<file path="config.mk">
export PLATFORM = ihp-sg13g2
export DESIGN_NAME = seq_divider_flat
export DESIGN_NICKNAME = d
export VERILOG_FILES = /design/src/rtl/seq_divider_if.sv /design/src/rtl/seq_divider.sv /design/src/flat_wrapper.sv
export SDC_FILE = /design/constraint.sdc
export NUM_CORES = 1
export LEC_CHECK = 0
export BUFFER_PORTS_ARGS = -buffer_cell sg13g2_buf_4
export CAP_MARGIN = 10
export CORE_UTILIZATION = 60
export DETAILED_ROUTE_END_ITERATION = 8
export PLACE_DENSITY = 0.85
export SLEW_MARGIN = 5
export SYNTH_ARGS = -nofsm -noshare
export SYNTH_HDL_FRONTEND = slang
export SYNTH_SLANG_ARGS = --single-unit
</file>
<file path="constraint.sdc">
create_clock -name clk -period 3.7 [get_ports clk]
set_input_delay 0.555 -clock clk [delete_from_list [all_inputs] [get_ports clk]]
set_output_delay 0.555 -clock clk [all_outputs]
set_load 0.05 [all_outputs]
</file>
<file path="src/rtl/seq_divider_if.sv">
// seq_divider_if: request/response handshake bundle for seq_divider.
interface seq_divider_if #(parameter int WIDTH = 32);
    logic             i_valid;
    logic             o_ready;
    logic [WIDTH-1:0] i_dividend;
    logic [WIDTH-1:0] i_divisor;
    logic             i_signed;
    logic             o_valid;
    logic             i_ready;
    logic [WIDTH-1:0] o_quotient;
    logic [WIDTH-1:0] o_remainder;
    logic             zero_flag;
    logic             exception_flag;
    logic             overflow_flag;

    modport master (
        output i_valid, i_dividend, i_divisor, i_signed, i_ready,
        input  o_ready, o_valid, o_quotient, o_remainder, zero_flag, exception_flag, overflow_flag
    );

    modport slave (
        input  i_valid, i_dividend, i_divisor, i_signed, i_ready,
        output o_ready, o_valid, o_quotient, o_remainder, zero_flag, exception_flag, overflow_flag
    );
endinterface

</file>
<file path="src/rtl/seq_divider.sv">
// seq_divider: restoring shift-and-subtract divider, one quotient bit per clock.
module seq_divider #(
    parameter int WIDTH = 32
) (
    input  logic          clk,
    input  logic          rst_n,
    seq_divider_if.slave  bus
);
    localparam int CW = $clog2(WIDTH + 1);
    localparam logic [WIDTH-1:0] MIN = {1'b1, {(WIDTH-1){1'b0}}};

    typedef enum logic [1:0] {IDLE, CALC, DONE} state_t;

    state_t           state, state_n;
    logic [CW-1:0]    cnt;
    logic [WIDTH-1:0] rem, quo, dvs_mag, dvd_raw;
    logic             sgn, dvd_neg, dvs_neg, div0, ovf;
    logic [WIDTH-1:0] q_r, r_r;
    logic             zf_r, ef_r, of_r;
    logic             accept, last, ge;
    logic [WIDTH:0]   rem_s;
    logic [WIDTH-1:0] rem_n, quo_n, q_fix, r_fix;

    function automatic logic [WIDTH-1:0] mag(input logic [WIDTH-1:0] x, input logic s);
        return (s && x[WIDTH-1]) ? -x : x;
    endfunction

    assign accept = bus.i_valid && (state == IDLE);
    assign last   = (cnt == CW'(1));
    assign rem_s  = {rem, quo[WIDTH-1]};
    assign ge     = (rem_s >= {1'b0, dvs_mag});
    assign rem_n  = ge ? WIDTH'(rem_s - {1'b0, dvs_mag}) : rem_s[WIDTH-1:0];
    assign quo_n  = {quo[WIDTH-2:0], ge};
    // Truncating division: quotient sign from operand signs, remainder follows the dividend
    assign q_fix  = (sgn && (dvd_neg ^ dvs_neg)) ? -quo_n : quo_n;
    assign r_fix  = (sgn && dvd_neg) ? -rem_n : rem_n;

    always_ff @(posedge clk or negedge rst_n)
        if (!rst_n) state <= IDLE;
        else        state <= state_n;

    // Special cases pass through one CALC cycle so their latency is a single cycle
    always_comb begin
        state_n = state;
        unique case (state)
            IDLE:    state_n = bus.i_valid ? CALC : IDLE;
            CALC:    state_n = (div0 || ovf || last) ? DONE : CALC;
            DONE:    state_n = bus.i_ready ? IDLE : DONE;
            default: state_n = IDLE;
        endcase
    end

    always_ff @(posedge clk or negedge rst_n) begin
        if (!rst_n) begin
            cnt     <= '0;
            rem     <= '0;
            quo     <= '0;
            dvs_mag <= '0;
            dvd_raw <= '0;
            sgn     <= 1'b0;
            dvd_neg <= 1'b0;
            dvs_neg <= 1'b0;
            div0    <= 1'b0;
            ovf     <= 1'b0;
            q_r     <= '0;
            r_r     <= '0;
            zf_r    <= 1'b0;
            ef_r    <= 1'b0;
            of_r    <= 1'b0;
        end else if (accept) begin
            sgn     <= bus.i_signed;
            dvd_neg <= bus.i_signed && bus.i_dividend[WIDTH-1];
            dvs_neg <= bus.i_signed && bus.i_divisor[WIDTH-1];
            dvd_raw <= bus.i_dividend;
            div0    <= (bus.i_divisor == '0);
            ovf     <= bus.i_signed && (bus.i_dividend == MIN) && (&bus.i_divisor);
            cnt     <= CW'(WIDTH);
            rem     <= '0;
            quo     <= mag(bus.i_dividend, bus.i_signed);
            dvs_mag <= mag(bus.i_divisor, bus.i_signed);
        end else if (state == CALC) begin
            if (div0) begin
                q_r  <= '1;
                r_r  <= dvd_raw;
                zf_r <= 1'b0;
                ef_r <= 1'b1;
                of_r <= 1'b0;
            end else if (ovf) begin
                q_r  <= MIN;
                r_r  <= '0;
                zf_r <= 1'b0;
                ef_r <= 1'b0;
                of_r <= 1'b1;
            end else begin
                rem <= rem_n;
                quo <= quo_n;
                cnt <= cnt - CW'(1);
                if (last) begin
                    q_r  <= q_fix;
                    r_r  <= r_fix;
                    zf_r <= (q_fix == '0);
                    ef_r <= 1'b0;
                    of_r <= 1'b0;
                end
            end
        end
    end

    assign bus.o_ready        = (state == IDLE);
    assign bus.o_valid        = (state == DONE);
    assign bus.o_quotient     = q_r;
    assign bus.o_remainder    = r_r;
    assign bus.zero_flag      = zf_r;
    assign bus.exception_flag = ef_r;
    assign bus.overflow_flag  = of_r;
endmodule

</file>
<file path="src/flat_wrapper.sv">
// flat-port wrapper written by rule: the top's interface ports become plain ports
module seq_divider_flat 
#(
    parameter int WIDTH = 32
)
  (clk, rst_n, bus_i_valid, bus_i_dividend, bus_i_divisor, bus_i_signed, bus_i_ready, bus_o_ready, bus_o_valid, bus_o_quotient, bus_o_remainder, bus_zero_flag, bus_exception_flag, bus_overflow_flag);
  seq_divider_if #(.WIDTH(WIDTH)) bus_i ();
  input  logic clk;
  input  logic rst_n;
  input wire logic [$bits(bus_i.i_valid)-1:0] bus_i_valid;
  input wire logic [$bits(bus_i.i_dividend)-1:0] bus_i_dividend;
  input wire logic [$bits(bus_i.i_divisor)-1:0] bus_i_divisor;
  input wire logic [$bits(bus_i.i_signed)-1:0] bus_i_signed;
  input wire logic [$bits(bus_i.i_ready)-1:0] bus_i_ready;
  output wire logic [$bits(bus_i.o_ready)-1:0] bus_o_ready;
  output wire logic [$bits(bus_i.o_valid)-1:0] bus_o_valid;
  output wire logic [$bits(bus_i.o_quotient)-1:0] bus_o_quotient;
  output wire logic [$bits(bus_i.o_remainder)-1:0] bus_o_remainder;
  output wire logic [$bits(bus_i.zero_flag)-1:0] bus_zero_flag;
  output wire logic [$bits(bus_i.exception_flag)-1:0] bus_exception_flag;
  output wire logic [$bits(bus_i.overflow_flag)-1:0] bus_overflow_flag;
  assign bus_i.i_valid = bus_i_valid;
  assign bus_i.i_dividend = bus_i_dividend;
  assign bus_i.i_divisor = bus_i_divisor;
  assign bus_i.i_signed = bus_i_signed;
  assign bus_i.i_ready = bus_i_ready;
  assign bus_o_ready = bus_i.o_ready;
  assign bus_o_valid = bus_i.o_valid;
  assign bus_o_quotient = bus_i.o_quotient;
  assign bus_o_remainder = bus_i.o_remainder;
  assign bus_zero_flag = bus_i.zero_flag;
  assign bus_exception_flag = bus_i.exception_flag;
  assign bus_overflow_flag = bus_i.overflow_flag;
  seq_divider #(.WIDTH(WIDTH)) u_core (.clk(clk), .rst_n(rst_n), .bus(bus_i));
endmodule
</file>
# Yosys cells after proc, flatten, opt, wreduce, memory -nomap -nowiden
# Index checks and enable logic that the tools add are counted.
# Widths: inputs -> output; s select.
[word_totals] ff_bits=208 in_bits=69 word_cells=83
[op_classes] addsub=6 order_cmp=1 n_eq_ne=6 muxes=35 n_bitwise=2 n_reduce_logical=17
[ops] operator="$mux 32" count=19
[ops] operator="$neg 32->32" count=4
[ops] operator="$logic_not 32->1" count=2
[ops] operator="$ge 33x32->1" count=1
[ops] operator="$eq 32x32->1 const B" count=1
[ops] operator="$reduce_and 32->1" count=1
[ops] operator="$sub 32x32->32" count=1
[ops] operator="$mux 6" count=4
[ops] operator="$mux 1" count=9
[ops] operator="$logic_and 1x1->1" count=7
[ops] operator="$eq 6x1->1 const B" count=1
[ops] operator="$pmux 2 s3" count=1
[ops] operator="$reduce_and 3->1" count=2
[ops] operator="$sub 6x1->6 const B" count=1
[ops] operator="$mux 2" count=2
[ops] operator="$ne 2x2->1 const B" count=2
[ops] operator="$reduce_bool 3->1" count=1
[ops] operator="$eq 2x1->1 const B" count=1
[ops] operator="$eq 2x2->1 const B" count=1
[ops] operator="$logic_not 2->1" count=1
[ops] operator="$logic_or 1x1->1" count=2
[ops] operator="$reduce_bool 2->1" count=1
[ops] operator="$not 1->1" count=1
[ops] operator="$xor 1x1->1" count=1

# Logic depth before layout (Yosys ltp)
[logic_depth] word_depth=7 ltp_mapped=24

# Least setup slack after synthesis
# OpenSTA, ideal clock, no wires.
[synth_path] kind="input port to flip-flop" from="input bus_i_divisor[1]" to="register u_core.dvs_mag[30]" setup_time_ns=0.126 arrival_time_ns=2.748 required_ns=3.574 path_slack_ns=0.826 path_stages=19 n_path_buf=5 path_cell_list="buf_2 nor4_2 and4_1 buf_2 nand4_1 nor4_2 nand2b_1 or4_1 buf_1 or4_1 buf_2 or4_1 buf_2 nor4_2 nand2b_1 or3_1 nand2_1 xor2_1 o21ai_1"
[synth_between] elab_chain_len=2
[synth_rtl] element="from (decl)" line_no="flat_wrapper.sv:12" text="input wire logic [$bits(bus_i.i_divisor)-1:0] bus_i_divisor;"
[synth_rtl] element="$neg 32->32" line_no="seq_divider.sv:25" text="return (s && x[WIDTH-1]) ? -x : x;"
[synth_rtl] element="$mux 32" line_no="seq_divider.sv:25"
[synth_rtl] element="to (signal assigned)" line_no="seq_divider.sv:80" text="dvs_mag <= mag(bus.i_divisor, bus.i_signed);"
[synth_rtl] element="to (decl)" line_no="seq_divider.sv:16" text="logic [WIDTH-1:0] rem, quo, dvs_mag, dvd_raw;"
# Every way passes these cells.
# A chain may end at the register's enable or synchronous reset.

# Worst setup path after layout
[layout_path] from="register u_core.dvs_mag[0]" to="register u_core.r_r[24] (netlist: u_core.bus.o_remainder[24])"
[layout_between] elab_chain_len=7
[layout_rtl] element="$sub 32x32->32 or $ge 33x32->1 (tied branches)" line_no="seq_divider.sv:32, seq_divider.sv:31"
[layout_rtl] element="$mux 32 *" line_no="seq_divider.sv:32" text="assign rem_n = ge ? WIDTH'(rem_s - {1'b0, dvs_mag}) : rem_s[WIDTH-1:0];"
[layout_rtl] element="$neg 32->32" line_no="seq_divider.sv:36" text="assign r_fix = (sgn && dvd_neg) ? -rem_n : rem_n;"
[layout_rtl] element="$mux 32 *" line_no="seq_divider.sv:36"
[layout_rtl] element="$mux 32 *" line_no="seq_divider.sv:98" text="if (last) begin"
[layout_rtl] element="$mux 32 *" line_no="seq_divider.sv:88" text="end else if (ovf) begin"
[layout_rtl] element="$mux 32 *" line_no="seq_divider.sv:82" text="if (div0) begin"
[layout_rtl] element="to (signal assigned)" line_no="seq_divider.sv:84" text="r_r <= dvd_raw;"
[layout_rtl] element="to (signal assigned)" line_no="seq_divider.sv:100" text="r_r <= r_fix;"
[layout_rtl] element="to (decl)" line_no="seq_divider.sv:18" text="logic [WIDTH-1:0] q_r, r_r;"
# Every way passes the cells marked *; elsewhere a longest branch is shown, timed or not. The select of a mux whose other input is x is not followed.

==> qor.csv <==
metric,value,unit
hold_viol_final,0,
dr.pass1.iters,5,
grt_pass1_wl,87800,um
via_per_inst,6.79,
arrival,3.69,ns
drt_wl_total,56300,um
clock_power_share,13.1,%
crit_type,flip-flop to flip-flop,
cts_made_buffers,31,
taps,0,
final-seq-area,0.0102,sq mm
pwr-share-comb,49.8,%
yosys.cell_types.count,37,
pwr-share-seq,37.2,%
worstMarginPinSlew,0.678,ns
max_freq,0.286,GHz
place_congestion,0.509,
status,finished clean,
fp-row-count,55,
start_util,61.4,%
wire_per_inst,28.3,um
drt_iter0_markers,954,
timing.slew.headroom,73.0,%
cts_tree,built,
hold_depth,2,
power.leakage,1120,nW
io_pins,138,
slowest_stage,a221oi_1,
worstHoldStart,u_core.bus.o_remainder[3]$_DFFE_PN0P_,
r2r_end,u_core.bus.o_remainder[24]$_DFFE_PN0P_,
area_growth,8.50,%
skew,0.0158,ns
fp.coreArea,0.0441,sq mm
hold_end,u_core.bus.o_remainder[3]$_DFFE_PN0P_,
cts_resized,0,
reg2reg_from,u_core.dvs_mag[0]$_DFFE_PN0P_,
reg2reg_slack,0.20,ns
max-cap-violations,0,
cp_max_fo,8,
synthSimpleGateAreaFrac,23.1,%
dieArea,0.0612,sq mm
cts_setup_buffers,0,
multi_input_area,0.0143,sq mm
drv_fanout,0,
period_share,94.7,%
setup_tns,0,ns
ir_drop,8.50,mV
worst_setup_path_start_kind,flip-flop,
sw_frac_of_total,39.4,%
power.switching,5.56,mW
power_density,480,mW/mm^2
slowest_delay,0.57,ns
cts_max_level,2,
num_vias,13482,
path_cells,nor2b_2 -> o21ai_1 -> a221oi_1 -> nor3_2 -> a21o_2 -> a221oi_1 -> buf_2 -> or3_1 -> nand4_1 -> or4_1 -> nor4_2 -> buf_1 -> and2_1 -> a21oi_1 -> or4_1 -> nand3_1,
clock_path_buffers,3,
synth-compound-area-share,16.1,%
synth.yosys.warnings,1,
root_buffer,buf_8,
ys_seq_area_share,37.6,%
hold_path_class,flip-flop to flip-flop,
cts-hold-fix-buffers,0,
yosys.area_share.xor_xnor,9.33,%
diodes,0,
antenna_found_initial,0,
slew_viol_final,0,
syn-instance-count,1907,
critPathRequiredTime,3.89,ns
fin_area,0.0294,sq mm
syn_nets,1976,
synth_seq_cells,208,
grtUsageTotal,11.8,%
die_height,247,um
final_nets,2056,
cts.sinks,208,
cp-end-kind,flip-flop,
rsz0062_at_grt,false,
r2r_cells,16,
grt_max_degree,9,
period_needed,3.50,ns
internal_power,8.54,mW
netlist_area,0.0271,sq mm
clk_pin_slew,0.03,ns
setup_viol,0,
insertion_delay,0.31,ns
avgSynthCellArea,14.2,sq um
num-fill-cells,2130,
synth_mux_area_share,4.22,%
drive_above_1_share,10.1,%
synth_comb_area_leader,simple AND/OR/NAND/NOR gates,
dp_hpwl,44800,um
grt_pass1_vias,12981,
ys.flop_type,dfrbpq_1,
io_buffers,137,
drc_errors,0,
ant_nets,0,
placedInstanceArea,0.0280,sq mm
overflow,0,
die_x,247,um
==> layer usage <==
metal	GRT usage [%]	share of wire (%)	vias to the layer above	wire [um]
Metal5	0	0.18	-	99
Metal2	30.3	51	6236	28900
Metal4	0.0284	4.6	17	2600
Metal3	18.3	44	533	24700
Metal1	-	-	6696	-
==> state kept, by name, indices dropped and copies added (netlist names) <==
signal	cells
u_core.div0	1
u_core.ovf	1
u_core.dvs_neg	1
u_core.cnt	6
u_core.bus.overflow_flag	1
u_core.bus.o_quotient	32
u_core.rem	32
u_core.dvd_raw	32
u_core.dvd_neg	1
u_core.bus.o_remainder	32
u_core.dvs_mag	32
u_core.bus.exception_flag	1
u_core.state	2
u_core.quo	32
u_core.bus.zero_flag	1
u_core.sgn	1
==> layout by cell type (no fill, tap or decap), types with 4 or more instances in the layout <==
cell type  count
nor4_2        13
a21o_1        36
dfrbpq_1     208
xor2_1        59
nor3_2         4
and2_1        29
inv_1         63
nor4_1        11
nand4_1       39
xnor2_1      115
a21oi_1      105
or4_1         10
buf_16        28
or2_1         20
nor2_1       129
buf_8          5
buf_4        137
and4_1         7
o21ai_1      261
nor2_2         5
nand3b_1      12
nand2_1      211
buf_1        160
nand2b_1      49
and3_1        10
a221oi_1      20
mux2_1        63
or3_1         13
nor3_1        47
nand3_1       44
nor2b_1       41
a22oi_1       24
==> cell usage after synthesis (4+ instances only) <==
cell type | count | area, sq um
a21o_1 | 36 | 457
a21oi_1 | 105 | 953
a221oi_1 | 20 | 290
a22oi_1 | 24 | 260
and2_1 | 29 | 263
and3_1 | 10 | 127
and4_1 | 7 | 102
buf_1 | 176 | 1280
buf_2 | 46 | 417
buf_4 | 21 | 305
buf_8 | 7 | 165
dfrbpq_1 | 208 | 10200
inv_1 | 63 | 343
mux2_1 | 63 | 1140
nand2_1 | 211 | 1530
nand2b_1 | 49 | 445
nand3_1 | 44 | 399
nand3b_1 | 12 | 152
nand4_1 | 39 | 425
nor2_1 | 129 | 936
nor2_2 | 5 | 54.4
nor2b_1 | 41 | 372
nor3_1 | 47 | 426
nor3_2 | 4 | 65.3
nor4_1 | 11 | 120
nor4_2 | 13 | 283
o21ai_1 | 261 | 2370
or2_1 | 20 | 181
or3_1 | 13 | 165
or4_1 | 10 | 145
xnor2_1 | 115 | 1670
xor2_1 | 59 | 856
==> cells by family (layout without fill, tap and decap cells) <==
group,count (synthesis),count (layout)
DFF,208,208
xor gates and xnor gates,174,174
and+or+nand+nor,698,698
muxes,63,63
AOI/OAI and AO/OA,449,449
buffers and inverters,315,395
==> worst max path at each step <==
stage | startpoint | to | slack, ns | cells past startpoint
5_1_grt | u_core.dvs_mag[0]$_DFFE_PN0P_ | u_core.bus.o_remainder[30]$_DFFE_PN0P_ | 0.008 | 16
3_5_place_dp | u_core.dvs_mag[0]$_DFFE_PN0P_ | u_core.bus.o_remainder[24]$_DFFE_PN0P_ | 0.32 | 16
3_3_place_gp | bus_i_dividend[1] | u_core.quo[31]$_DFFE_PN0P_ | 0.53 | 14
4_1_cts | u_core.dvs_mag[0]$_DFFE_PN0P_ | u_core.bus.o_remainder[24]$_DFFE_PN0P_ | 0.31 | 16
6_report | u_core.dvs_mag[0]$_DFFE_PN0P_ | u_core.bus.o_remainder[24]$_DFFE_PN0P_ | 0.20 | 16
2_1_floorplan | bus_i_divisor[1] | u_core.dvs_mag[30]$_DFFE_PN0P_ | 0.83 | 19
==> final cells by class <==
cell class / instances / share of cell area (%)
multi-input combinational: 1384 / 48.6
timing repair buffer: 299 / 10.8
inverter: 63 / 1.17
sequential: 208 / 34.7
clock buffer: 33 / 4.72
==> metrics by stage <==
step           setup slack (ns)  hold WS (ns)  util [%]  instances  power (mW)
3_5_place_dp              0.319         0.278      63.5       1954        12.1
5_1_grt                 0.00812         0.304      66.6       1987        14.9
3_3_place_gp              0.528         0.273      63.5       1954        11.9
4_1_cts                   0.309         0.285      66.6       1987        14.0
6_report                  0.197         0.281      66.6       1987        14.1
2_1_floorplan             0.826         0.262         -       1907        10.7
==> worst max-delay path: cells and delay by family, from the launching register on <==
kind	cells	cell delay, ns
AOI/OAI and AO/OA	5	1.32
and+or+nand+nor	9	1.38
DFF	1	0.25
buffers and inverters	2	0.44
==> power groups by stage <==
| stage | Sequential (mW) | Combinational [mW] | Clock [mW] |
|---|---|---|---|
| 2_1_floorplan | 5.28 | 5.41 | 0 |
| 3_3_place_gp | 5.20 | 6.66 | 0 |
| 3_5_place_dp | 5.24 | 6.87 | 0 |
| 4_1_cts | 5.22 | 6.92 | 1.84 |
| 5_1_grt | 5.33 | 7.65 | 1.93 |
| 6_report | 5.24 | 7.02 | 1.84 |
Note: power is estimated with default switching activity, not from simulation.
